<file path="config.mk">
export PLATFORM = ihp-sg13g2
export DESIGN_NAME = add_out_seq_resp
export DESIGN_NICKNAME = d
export VERILOG_FILES = /design/src/rtl/add_out_seq_pkg.sv /design/src/rtl/add_out_seq_resp_add_chunk.sv /design/src/rtl/add_out_seq_resp.sv
export SDC_FILE = /design/constraint.sdc
export NUM_CORES = 1
export LEC_CHECK = 0
export ABC_CLOCK_PERIOD_IN_PS = 2400
export BUFFER_PORTS_ARGS = -buffer_cell sg13g2_buf_2
export CAP_MARGIN = 20
export CORE_MARGIN = 20
export CORE_UTILIZATION = 25
export CTS_BUF_LIST = sg13g2_buf_4
export CTS_CLUSTER_DIAMETER = 40
export DETAILED_ROUTE_END_ITERATION = 12
export GPL_TIMING_DRIVEN = 1
export PLACE_DENSITY = 0.46
export SYNTH_ARGS = -nofsm -noshare
export SYNTH_HDL_FRONTEND = slang
export SYNTH_SLANG_ARGS = --single-unit
</file>
<file path="constraint.sdc">
create_clock -name clk -period 2.4 [get_ports clk]
set_input_delay 0.12 -clock clk [delete_from_list [all_inputs] [get_ports clk]]
set_output_delay 0.12 -clock clk [all_outputs]
set_load 0.005 [all_outputs]
</file>
<file path="src/rtl/add_out_seq_pkg.sv">
// add_out_seq_pkg: shared types and helpers for the sequential add_out responder.
// Holds the FSM state encoding and the slice-count helper.
package add_out_seq_pkg;

    typedef enum logic [1:0] {
        IDLE,
        CALC,
        HOLD
    } add_seq_state_t;

    function automatic int chunk_count(input int width, input int chunk);
        return width / chunk;
    endfunction

endpackage

</file>
<file path="src/rtl/add_out_seq_resp_add_chunk.sv">
// add_chunk: combinational CHUNK_W-bit slice adder.
// c_msb is the carry into the slice's top bit, used for signed overflow.
module add_chunk #(
    parameter int CHUNK_W = 1
) (
    input  logic [CHUNK_W-1:0] x,
    input  logic [CHUNK_W-1:0] y,
    input  logic               ci,
    output logic [CHUNK_W-1:0] s,
    output logic               co,
    output logic               c_msb
);

    // slice sum; carry into top bit recovered from top-bit sum parity
    always_comb begin
        {co, s} = {1'b0, x} + {1'b0, y} + {{CHUNK_W{1'b0}}, ci};
        c_msb   = s[CHUNK_W-1] ^ x[CHUNK_W-1] ^ y[CHUNK_W-1];
    end

endmodule

</file>
<file path="src/rtl/add_out_seq_resp.sv">
// add_out_seq_resp: sequential adder driving the add_out bus, CHUNK_W bits per clock.
// Optional signed overflow output enabled by defining ADD_OUT_SEQ_OVF_EN.
module add_out_seq_resp
    import add_out_seq_pkg::*;
#(
    parameter int add_width = 4,
    parameter int CHUNK_W   = 1
) (
    input  logic                 clk,
    input  logic                 rst,
    input  logic                 in_valid,
    output logic                 in_ready,
    input  logic [add_width-1:0] a,
    input  logic [add_width-1:0] b,
    input  logic                 cin,
    output logic [add_width-1:0] sum,
    output logic                 cout,
    output logic                 out_valid,
    input  logic                 out_ready
`ifdef ADD_OUT_SEQ_OVF_EN
    ,
    output logic                 ovf
`endif
);

    localparam int NCHUNK = chunk_count(add_width, CHUNK_W);
    localparam int IDX_W  = (NCHUNK > 1) ? $clog2(NCHUNK) : 1;
    localparam logic [IDX_W-1:0] LAST = IDX_W'(NCHUNK - 1);

    generate
        if (CHUNK_W < 1 || (add_width % CHUNK_W) != 0) begin : g_bad_chunk
            $error("add_out_seq_resp: CHUNK_W must divide add_width");
        end
    endgenerate

    add_seq_state_t state;
    add_seq_state_t nxt;

    logic [add_width-1:0] a_q;
    logic [add_width-1:0] b_q;
    logic [add_width-1:0] acc;
    logic [add_width-1:0] acc_nxt;
    logic [IDX_W-1:0]     idx;
    logic                 carry;
    logic                 last;

    logic [CHUNK_W-1:0]   sx;
    logic [CHUNK_W-1:0]   sy;
    logic [CHUNK_W-1:0]   ss;
    logic                 sco;
    logic                 scmsb;

    add_chunk #(
        .CHUNK_W(CHUNK_W)
    ) u_chunk (
        .x    (sx),
        .y    (sy),
        .ci   (carry),
        .s    (ss),
        .co   (sco),
        .c_msb(scmsb)
    );

    // select the current slice and merge its sum into the accumulator
    always_comb begin
        int off;
        off     = int'(idx) * CHUNK_W;
        sx      = a_q[off +: CHUNK_W];
        sy      = b_q[off +: CHUNK_W];
        acc_nxt = acc;
        acc_nxt[off +: CHUNK_W] = ss;
        last    = (idx == LAST);
    end

    // state register
    always_ff @(posedge clk or negedge rst) begin
        if (!rst) begin
            state <= IDLE;
        end else begin
            state <= nxt;
        end
    end

    // next state and handshake outputs
    always_comb begin
        nxt       = state;
        in_ready  = 1'b0;
        out_valid = 1'b0;
        unique case (state)
            IDLE: begin
                in_ready = 1'b1;
                if (in_valid) nxt = CALC;
            end
            CALC: begin
                if (last) nxt = HOLD;
            end
            HOLD: begin
                out_valid = 1'b1;
                if (out_ready) nxt = IDLE;
            end
            default: nxt = IDLE;
        endcase
    end

    // operand latch, slice walk and result load on HOLD entry
    always_ff @(posedge clk or negedge rst) begin
        if (!rst) begin
            a_q   <= '0;
            b_q   <= '0;
            acc   <= '0;
            idx   <= '0;
            carry <= 1'b0;
            sum   <= '0;
            cout  <= 1'b0;
        end else begin
            unique case (state)
                IDLE: begin
                    if (in_valid) begin
                        a_q   <= a;
                        b_q   <= b;
                        carry <= cin;
                        idx   <= '0;
                    end
                end
                CALC: begin
                    acc   <= acc_nxt;
                    carry <= sco;
                    idx   <= idx + 1'b1;
                    if (last) begin
                        sum  <= acc_nxt;
                        cout <= sco;
                    end
                end
                default: ;
            endcase
        end
    end

`ifdef ADD_OUT_SEQ_OVF_EN
    // signed overflow registered alongside sum
    always_ff @(posedge clk or negedge rst) begin
        if (!rst) begin
            ovf <= 1'b0;
        end else if (state == CALC && last) begin
            ovf <= scmsb ^ sco;
        end
    end
`else
    logic unused_cmsb;
    assign unused_cmsb = scmsb;
`endif

endmodule

</file>
# After elaboration in Yosys (flattened, before gate mapping)
# Cells that the tools add are included.
# Widths: inputs -> output; s select.
# classes
reduce_logical	7
order_cmp	2
shifts	2
n_div	0
n_mux	13
bitwise	0
addsub	3
n_eq_ne	6
n_mul	0
# op_table
op	n
$mux 2	4
$shiftx 4x3->1	2
$ne 2x2->1 const B	3
$pmux 2 s3	1
$reduce_and 2->1	3
$bwmux 4	1
$eq 2x2->1 const B	2
$mux 1	4
$pmux 2 s2	1
$lt 2x3->1 const B	1
$reduce_and 3->1	1
$add 1x1->2	1
$add 2x1->2	1
$add 2x1->2 const B	1
$demux 1 s2	1
$eq 2x1->1 const B	1
$ge 2x1->1 const B	1
$logic_not 2->1	1
$pmux 1 s2	1
$reduce_bool 2->1	1
$logic_and 1x1->1	1
# word_totals
latch_bits	0
elab_cells	41
mem_bits_rw	0
out_inout_bits	7
ff_bits	22
inputBits	13
n_memories	0
mem_bits_ro	0

# Logic depth before layout (Yosys ltp)
# Gate-level depths: netlist of run 1.
# depth
ltp_word	5
mapped_depth	5
depth_no_buf	4

# Cells and area by module
# From an unflattened synthesis of run 1, not the netlist that was laid out.
# hier_totals
hier_cells	72
hier_area_um2	1759.9
# modules_own_cells
mod	instances	cells_per_inst	seq_area_each_um2	area_each_um2
add_out_seq_resp	1	66	1028.8	1700.0
add_chunk	1	6	0.0	59.9

# Worst setup path after synthesis of run 1
# OpenSTA, ideal clock, no wires.
# synth_timing
path_kind	flip-flop to flip-flop
from	register idx[0]
to	register sum[3]
synth_period_minus_slack_ps	1007
setup_ps	122
required_ps	2278
path_buffers	1
path_stages_with_launch	6
t_arrival_ps	885
slack_ps	1393
path_cell_list	dfrbpq_1 -> buf_16 -> mux4_1 -> xnor2_1 -> xnor2_1 -> mux2_1
# synth_via
elab_chain_cells	5
elab_cells_between_ends	12
classes_between	add/sub: 2; order compare: 2; eq/ne: 1; shift: 2; mux: 3; reduce/logical: 2
# synth_rtl
item	line	rtl
from (decl)	add_out_seq_resp.sv:43	logic [IDX_W-1:0] idx;
from (signal assigned)	add_out_seq_resp.sv:128	idx <= idx + 1'b1;
branches (longest 5 deep; another with $add 1x1->2)	n/a	
to (signal assigned)	add_out_seq_resp.sv:130	sum <= acc_nxt;
to (decl)	add_out_seq_resp.sv:16	output logic [add_width-1:0] sum,
# Parallel ways; which one is timed is not known.
# A chain may end at the register's enable or synchronous reset.

# Worst setup path after layout of run 1
# Ends and elaborated chain as after synthesis.

==> run summary, run 1 <==
Status = finished, final reports clean
Initial Utilization = 26.22%
Die X = 122.9 um
Final net count = 113
Io pins = 20
Clk sinks = 21
Max frequency = 895.6 MHz
Most common cell in the netlist = dfrbpq_1
Period utilisation layout = 46.52%
CTS buffer count = 5
Max FO, Critical Path = 8
Hold path depth = 3
Placed cells = 93
Flops & latches, synth = 21
CTS clk-pin slew, worst paths = 0.04 ns
Wire length per cell = 25.15 um
DRT antenna net count = 0
Slowest stage delay, CP = 0.31 ns
Pre-CTS WS = 1.286 ns
Power per cell area = 699.9 nW/um^2
Worst vdd ir = 3.114 mV
Row count = 21
I/O Buffers = 19
FF-to-FF End = sum[3]
Arrival time at the worst endpoint = 1.19 ns
1st-iter DRT viols = 11
Worst setup EP type = flop
Slew headroom = 87.25%
Root buf cell = buf_4
Fraction of the yosys area taken by sequential cells = 59.87%
Synth cell types = 18
Antenna Diode Count = 0
Via count = 548
GRT Total Usage = 2.429%
Crit path top cell by count = xnor2_1
Placed Instance Area = 1860 sq um
Syn_nets = 86
Max Cap Violations = 0
Min cycle time layout = 1.117 ns
Largest net degree at the start of global routing = 9
Clock Latency Late Sink = 0.19 ns
Filler Cell Count = 438
WP data required = 2.47 ns
Setup-failing EPs final = 0
Top FF cell, synth = dfrbpq_1
Remaining DRCs = 0
Crit path cell chain = mux4_1 > xnor2_1 > xnor2_1 > mux2_1
Type of the most critical hold path = input port to flop
Hold Crit Start = out_ready
Post-CTS setup buffers = 0
Max-fanout violation count = 0
Post-synth top area share = 59.87%
Slowest CP cell = mux4_1
Htree depth = 2
Worst Tran Pin Value = 0.3196 ns
Synth area leader = dfrbpq_1
Die H = 122.9 um
FF-to-FF setup slack = 1.28 ns
Area of the multi-input gates = 633.2 sq um
Core area = 6554 sq um
Final Slew Violations = 0
CTS tree = built
Post-Syn Area = 1718 sq um
Syn_area_per_cell = 23.54 sq um
Reg2reg path depth = 4
TNS Setup = 0 ns
Share of cells above drive strength 1 = 24.75%
Vias in the first global route = 607
Leak = 296.1 nW
Area grow syn2layout = 13.41%
Area contributors post-synth = dfrbpq_1 60%, mux2_1 16%, mux4_1 4.4%
Tap Count = 0
RSZ-0062 raised after global routing = no
Die area = 15,110 sq um
GPL Wtd Cong = 0.4913
Hold slack = 0.1170 ns
Non-Filler Instances = 101
Clock Path Buffers = 2
Final Util = 29.73%
Ys Warns = 1
PostCTS Resize Cnt = 0
Synth cell count leaders = 21 x dfrbpq_1, 15 x mux2_1, 8 x nand2_1
HPWL Detailed = 2049 um
Reg area = 1029 sq um
First-pass GRT wire length = 3852 um
Syn Inst Count = 73
WS Path Type = flop to flop
Clock Skew = 0.001288 ns
Final setup margin = 1.283 ns
Post-route cell area = 1949 sq um
First-pass detailed-route iteration total = 2
Initial antenna violation count = 0
Worst hold endpoint = state[1]
Power, Total = 1.364 mW
CTS Hold Buffers Added = 0
Critical R2R Launch = idx[0]
Remaining Overflow, GRT = 0
Hold Vio Cnt, Final = 0
Via/cell ratio = 5.426
Routed WL = 2540 um
Startpoint types = flop
flip-flops by register name, indices dropped and copies added, names as in the netlist:
register	count
a_q	4
idx	2
sum	4
b_q	4
acc	3
carry	1
cout	1
state	2
report_power, final:
part,internal (mW),total (mW),switching (mW)
Combinational,0.247,0.407,0.160
Clock,0.0804,0.157,0.0758
Sequential,0.719,0.800,0.0812
routing by layer:
layer / wire [um] / track usage [%] / share of wire, %
Metal2: 1351 / 5.686 / 53
Metal3: 1188 / 4.199 / 47
Metal4: 0 / 0 / 0
Metal5: 0 / 0 / 0
placed cells by master, fill, tap and decap left out:
| cell type | count |
|---|---|
| buf_1 | 2 |
| mux4_1 | 2 |
| o21ai_1 | 5 |
| nor3_1 | 1 |
| buf_2 | 19 |
| nand3_1 | 2 |
| or2_2 | 1 |
| nand2b_1 | 3 |
| nand4_1 | 1 |
| mux2_1 | 15 |
| and2_1 | 2 |
| buf_4 | 5 |
| nor2_1 | 4 |
| nand2_1 | 8 |
| a21oi_1 | 1 |
| dfrbpq_1 | 21 |
| nor2b_1 | 1 |
| a22oi_1 | 1 |
| inv_1 | 5 |
| xnor2_1 | 2 |
cell families after synthesis:
family          count (synthesis)  synth area share (%)
compound gates                  7                 3.799
mux                            17                 20.27
xor+xnor                        2                 1.690
simple gates                   23                 11.09
buf+inv                         3                 3.274
flops                          21                 59.87
worst max-delay path, delay by kind of cell, from the launching register on:
family | cells | cell delay [ns]
muxes | 2 | 0.44
DFF | 1 | 0.30
xor gates and xnor gates | 2 | 0.27
layout make-up:
| class | instances | share of cell area (%) |
|---|---|---|
| sequential | 21 | 52.79 |
| inverter | 2 | 0.5587 |
| clock buffer | 5 | 3.724 |
| clock inverter | 3 | 0.8380 |
| timing repair buffer | 21 | 9.590 |
| multi-input combinational | 49 | 32.50 |
worst max path at each step:
stage,from,endpoint,slack [ns],depth (start not counted)
2_1_floorplan,idx[0],sum[3],1.39,5
3_3_place_gp,idx[0],sum[3],1.33,4
3_5_place_dp,idx[0],sum[3],1.29,4
4_1_cts,idx[0],sum[3],1.27,4
5_1_grt,idx[0],acc[1],1.20,4
6_report,idx[0],sum[3],1.28,4
(Power assumes the default switching activity.)
==> inputs of run 2 (changes only) <==
- ABC_CLOCK_PERIOD_IN_PS: 2400 -> 1000
- PLACE_DENSITY: 0.46 -> 0.47
- clock period: 2.4 -> 1 ns (I/O delays scaled with it)
==> run 2 against run 1 <==
Against the previous run: via count increased by 3.8%; core utilization rose by 0.44 points; count of clock-buffer cells in the layout unchanged; cell count increased by 2.0%; setup slack worse by 1.3 ns; total power is 140% higher; clock power grew 140%; design area is 1.5% higher; sequential power grew 140%; non-clock buffer count increased by 2; register-to-register slack lost 1.3 ns; die area unchanged.
==> run summary, run 2 (synthesis gave the netlist of run 1 again) <==
Startpoint types = flop (unchanged)
First-pass detailed-route iteration total = 4 (was 2)
Sequential share of power = 57.9% (was 58.7%)
Htree depth = 2 (unchanged)
I/O Buffers = 19 (unchanged)
Type of the most critical hold path = input port to flop (unchanged)
Total internal power = 2.533 mW (was 1.047 mW)
Leak = 295.5 nW (was 296.1 nW)
Period utilisation layout = 98.41% (was 46.52%)
Largest registers = a_q: 4 flops, b_q: 4 flops, sum: 4 flops (unchanged)
Die area = 15,110 sq um (unchanged)
1st-iter DRT viols = 12 (was 11)
DRT antenna net count = 0 (unchanged)
WP data required = 1.07 ns (was 2.47 ns)
Clk sinks = 21 (unchanged)
Setup-failing EPs final = 0 (unchanged)
Min cycle time layout = 0.9841 ns (was 1.117 ns)
Die H = 122.9 um (unchanged)
Root buf cell = buf_4 (unchanged)
Arrival time at the worst endpoint = 1.06 ns (was 1.19 ns)
Max frequency = 1016 MHz (was 895.6 MHz)
Routed WL = 2584 um (was 2540 um)
GRT Total Usage = 2.568% (was 2.429%)
Clock Path Buffers = 2 (unchanged)
CTS clk-pin slew, worst paths = 0.04 ns (about the same)
Via/cell ratio = 5.524 (was 5.426)
WL Metal2 = 1422 um (was 1351 um)
Die X = 122.9 um (unchanged)
Commonest cells after routing, fill and taps aside = 20 x dfrbpq_1, 20 x buf_2, 15 x mux2_1 (was 21 x dfrbpq_1, 19 x buf_2, 15 x mux2_1)
Clock Skew = 0.002904 ns (was 0.001288 ns)
Initial antenna violation count = 0 (unchanged)
Wire length per cell = 25.09 um (was 25.15 um)
Max Cap Violations = 0 (unchanged)
Non-Filler Instances = 103 (was 101)
Max FO, Critical Path = 4 (was 8)
WS Path Type = flop to flop (unchanged)
Net switching power = 0.7703 mW (was 0.3170 mW)
RSZ-0062 raised after global routing = yes (was no)
Share of cells above drive strength 1 = 28.16% (was 24.75%)
Worst Tran Pin Value = 0.2298 ns (was 0.3196 ns)
Remaining DRCs = 0 (unchanged)
GPL Wtd Cong = 0.4909 (was 0.4913)
Worst vdd ir = 9.636 mV (was 3.114 mV)
Placed cells = 95 (was 93)
CTS buffer count = 5 (unchanged)
Core area = 6554 sq um (unchanged)
Net switching share of the total power = 23.32% (was 23.24%)
First-pass GRT wire length = 4039 um (was 3852 um)
Initial Utilization = 26.22% (unchanged)
Largest net degree at the start of global routing = 9 (unchanged)
Metal3 Wirelength = 1159 um (was 1188 um)
Remaining Overflow, GRT = 0 (unchanged)
Hold Vio Cnt, Final = 0 (unchanged)
CTS Hold Buffers Added = 0 (unchanged)
Power per cell area = 1670 nW/um^2 (was 699.9 nW/um^2)
Highest metal used = Metal4 (was Metal3)
Area grow syn2layout = 15.10% (was 13.41%)
Clock network power share = 11.4% (was 11.5%)
Via count = 569 (was 548)
Io pins = 20 (unchanged)
Max-fanout violation count = 0 (unchanged)
Power, Total = 3.303 mW (was 1.364 mW)
Metal4 wire length = 2 um (was 0 um)
Final net count = 115 (was 113)
CTS tree = built (unchanged)
Row count = 21 (unchanged)
Antenna Diode Count = 0 (unchanged)
HPWL Detailed = 2032 um (was 2049 um)
Final Slew Violations = 0 (unchanged)
Vias in the first global route = 633 (was 607)
Status = finished, final reports clean (unchanged)
Clock Latency Late Sink = 0.19 ns (about the same)
Worst setup EP type = flop (unchanged)
Slew headroom = 90.83% (was 87.25%)
Combinational Power Share = 30.7% (was 29.9%)
Tap Count = 0 (unchanged)
==> run 2: changes by cell type in the layout (fill, tap and decap cells not counted) <==
cell / change
buf_2: +1
buf_4: +1
dfrbpq_1: -1
dfrbpq_2: +1
nand2_1: -1
nand2_2: +1
==> run 2: final cells by class <==
type	count	area, sq um
Sequential cell	21	1031
Multi-Input combinational cell	49	636.9
Fill cell	436	4576
Timing Repair Buffer	23	210.5
Clock buffer	5	72.58
Clock inverter	3	16.33
Inverter	2	10.89
==> run 2: path summary, 6_finish.rpt <==
check | from | to | slack, ns | cells past startpoint
max reg2reg | idx[0] | sum[3] | 0.02 | 4
min reg2reg | cout | cout | 0.29 | 2
min | out_ready | state[1] | 0.04 | 3
min in group asynchronous | rst | carry | 0.09 | 1
max in group asynchronous | rst | b_q[2] | 0.61 | 2
max | idx[0] | sum[3] | 0.02 | 4
==> run 2: power groups by stage <==
| stage | clock network [mW] | registers [mW] | logic [mW] |
|---|---|---|---|
| after global placement | 0 | 1.94 | 1.03 |
| after floorplan | 0 | 1.88 | 0.869 |
| after global routing | 0.420 | 1.96 | 1.13 |
| after detailed placement | 0 | 1.94 | 1.03 |
| final | 0.378 | 1.91 | 1.01 |
| after CTS | 0.390 | 1.92 | 1.04 |
==> run 2: critical path: stages (launching register included) <==
cell      delay (ns)
dfrbpq_2        0.22
mux4_1          0.26
xnor2_1         0.11
xnor2_1         0.14
mux2_1          0.13
==> run 2: metrics by stage <==
step / setup WS, ns / TNS (ns) / util, % / instance area (sq um) / hold slack [ns]
4_1_cts: 0.0009188 / 0 / 30.18 / 1978 / 0.03352
2_1_floorplan: 0.01405 / 0 / - / 1720 / 0.1470
3_3_place_gp: 0.03251 / 0 / 28.77 / 1885 / 0.2389
3_5_place_dp: -0.007930 / -0.01609 / 28.77 / 1885 / 0.2387
6_report: 0.01593 / 0 / 30.18 / 1978 / 0.04119
5_1_grt: -0.06016 / -0.2123 / 30.18 / 1978 / 0.03731
==> run 2: routing by layer <==
layer / global-route usage, % / up-vias
Metal4: 0 / 0
Metal3: 4.246 / 2
Metal2: 6.273 / 235
Metal1: - / 332
Metal5: 0 / -
==> run 2: what timing repair did <==
item | in CTS | in global routing
resized for setup | 1 | 0
pin swaps | 0 | 1
setup buffers | 0 | 0
endpoints found under the setup margin | 2 | 4
==> inputs of run 3 (changes only) <==
- SYNTH_HIERARCHICAL: unset -> 1
==> run 3 against run 2 <==
Against the previous run: wire length increased by 6.6%; count of clock-buffer cells in the layout did not move; non-clock buffer count is 4 higher; sequential share of layout area is 1.1 points lower; fmax increased by 2.9%; design area increased by 2.1%; combinational power is 7% higher; largest power group unchanged.
==> run summary, run 3 <==
Commonest cells after routing, fill and taps aside = 20 x dfrbpq_1, 20 x buf_2, 16 x mux2_1 (was 20 x dfrbpq_1, 20 x buf_2, 15 x mux2_1)
Min cycle time layout = 0.9560 ns (was 0.9841 ns)
Remaining Overflow, GRT = 0 (unchanged)
Syn Inst Count = 71 (was 73)
Power per cell area = 1658 nW/um^2 (was 1670 nW/um^2)
Clock Skew = 0.005880 ns (was 0.002904 ns)
First-pass GRT wire length = 4363 um (was 4039 um)
Io pins = 20 (unchanged)
Slowest CP cell = mux4_1 (unchanged)
Initial antenna violation count = 0 (unchanged)
Area grow syn2layout = 15.22% (was 15.10%)
CTS buffer count = 5 (unchanged)
Worst Tran Pin Value = 0.2390 ns (was 0.2298 ns)
Antenna Diode Count = 0 (unchanged)
Hold Crit Start = b[1] (was out_ready)
Clock Path Buffers = 2 (unchanged)
Hold Vio Cnt, Final = 0 (unchanged)
Syn_nets = 84 (was 86)
Pre-CTS WS = 0.01909 ns (was -0.007930 ns)
GPL Wtd Cong = 0.5056 (was 0.4909)
Share of cells above drive strength 1 = 30.10% (was 28.16%)
Arrival time at the worst endpoint = 1.03 ns (was 1.06 ns)
Post-route cell area = 2019 sq um (was 1978 sq um)
Leak = 294.9 nW (was 295.5 nW)
Max frequency = 1046 MHz (was 1016 MHz)
CP Launch Point = idx[0] (unchanged)
Max FO, Critical Path = 4 (unchanged)
Clock Latency Late Sink = 0.19 ns (about the same)
Max-fanout violation count = 0 (unchanged)
Status = finished, final reports clean (unchanged)
Initial Utilization = 26.44% (was 26.22%)
HPWL Detailed = 2194 um (was 2032 um)
GRT Total Usage = 2.677% (was 2.568%)
Period utilisation layout = 95.60% (was 98.41%)
Type of the most critical hold path = input port to flop (unchanged)
WP data required = 1.07 ns (about the same)
Die area = 15,310 sq um (was 15,110 sq um)
Remaining DRCs = 0 (unchanged)
Post-Syn Area = 1753 sq um (was 1718 sq um)
Final net count = 115 (unchanged)
Final setup margin = 0.04401 ns (was 0.01593 ns)
CTS tree = built (unchanged)
Final Slew Violations = 0 (unchanged)
First-pass detailed-route iteration total = 2 (was 4)
Placed Instance Area = 1921 sq um (was 1885 sq um)
Hold slack = 0.04546 ns (was 0.04119 ns)
DRT antenna net count = 0 (unchanged)
Wire length per cell = 26.74 um (was 25.09 um)
Largest registers = a_q: 4 flops, b_q: 4 flops, sum: 4 flops (unchanged)
Crit path cell chain = mux4_1 > xnor2_1 > xnor2_1 > mux2_1 (unchanged)
Crit path max-delay family = multiplexers (unchanged)
Vias in the first global route = 708 (was 633)
Slowest stage delay, CP = 0.24 ns (was 0.26 ns)
Setup-failing EPs final = 0 (unchanged)
Largest net degree at the start of global routing = 9 (unchanged)
Post-CTS setup buffers = 0 (unchanged)
Worst vdd ir = 15.36 mV (was 9.636 mV)
Startpoint types = flop (unchanged)
WS Path Type = flop to flop (unchanged)
Worst setup EP type = flop (unchanged)
Syn_area_per_cell = 24.69 sq um (was 23.54 sq um)
I/O Buffers = 19 (unchanged)
Worst Path Buf+Inv = 0 (unchanged)
Core area = 6630 sq um (was 6554 sq um)
RSZ-0062 raised after global routing = yes (unchanged)
Die X = 123.7 um (was 122.9 um)
Clk sinks = 21 (unchanged)
Htree depth = 2 (unchanged)
Critical R2R Launch = idx[0] (unchanged)
1st-iter DRT viols = 36 (was 12)
CTS clk-pin slew, worst paths = 0.05 ns (was 0.04 ns)
Root buf cell = buf_4 (unchanged)
Die H = 123.7 um (was 122.9 um)
Ys Warns = 4 (was 1)
Via/cell ratio = 5.718 (was 5.524)
Routed WL = 2754 um (was 2584 um)
Max Cap Violations = 0 (unchanged)
Crit path top cell by count = xnor2_1 (unchanged)
Via count = 589 (was 569)
Tap Count = 0 (unchanged)
Slew headroom = 90.47% (was 90.83%)
Row count = 21 (unchanged)
Final Util = 30.46% (was 30.18%)
[run 3: path summary, 6_finish.rpt]
path	cells past startpoint	end	slack [ns]
worst min register to register	1	cout	0.32
worst min-delay path	2	b_q[1]	0.05
worst max-delay path	4	acc[1]	0.04
worst max register to register	4	acc[1]	0.04
min in group asynchronous	1	a_q[0]	0.09
max in group asynchronous	2	idx[1]	0.60
[run 3: layout make-up]
class	count	area, sq um
Fill cell	449	4610
Multi-Input combinational cell	47	667.7
Timing Repair Buffer	27	232.2
Sequential cell	21	1031
Clock inverter	3	16.33
Clock buffer	5	72.58
[run 3: power breakdown]
part | internal [mW] | total [mW] | switching, mW
sequential | 1.73 | 1.89 | 0.161
combinational | 0.642 | 1.08 | 0.434
clock | 0.193 | 0.382 | 0.189
[run 3: worst reg2reg max path: stages (launching register included)]
cell	delay, ns
dfrbpq_2	0.21
mux4_1	0.24
xnor2_1	0.11
xnor2_1	0.14
mux2_1	0.13
[run 3: timing repair]
action | 4_1_cts | 5_1_grt
resized for setup | 1 | 3
hold buffers | 0 | 0
gates cloned | 0 | 0
endpoints found under the setup margin | 2 | 8
pin swaps | 1 | 1
[run 3: through the flow]
stage / setup TNS (ns) / std cells / power (mW)
final: 0 / 103 / 3.349
after floorplan: 0 / 71 / 2.732
after detailed placement: 0 / 95 / 2.989
after global placement: 0 / 95 / 2.981
after CTS: 0 / 103 / 3.381
after global routing: -0.007020 / 103 / 3.557
[run 3: metal layers]
| metal | vias up | track usage, % | wire length, um |
|---|---|---|---|
| Metal1 | 336 | - | - |
| Metal5 | - | 0 | 0 |
| Metal2 | 253 | 5.502 | 1300 |
| Metal4 | 0 | 0 | 0 |
| Metal3 | 0 | 5.209 | 1454 |
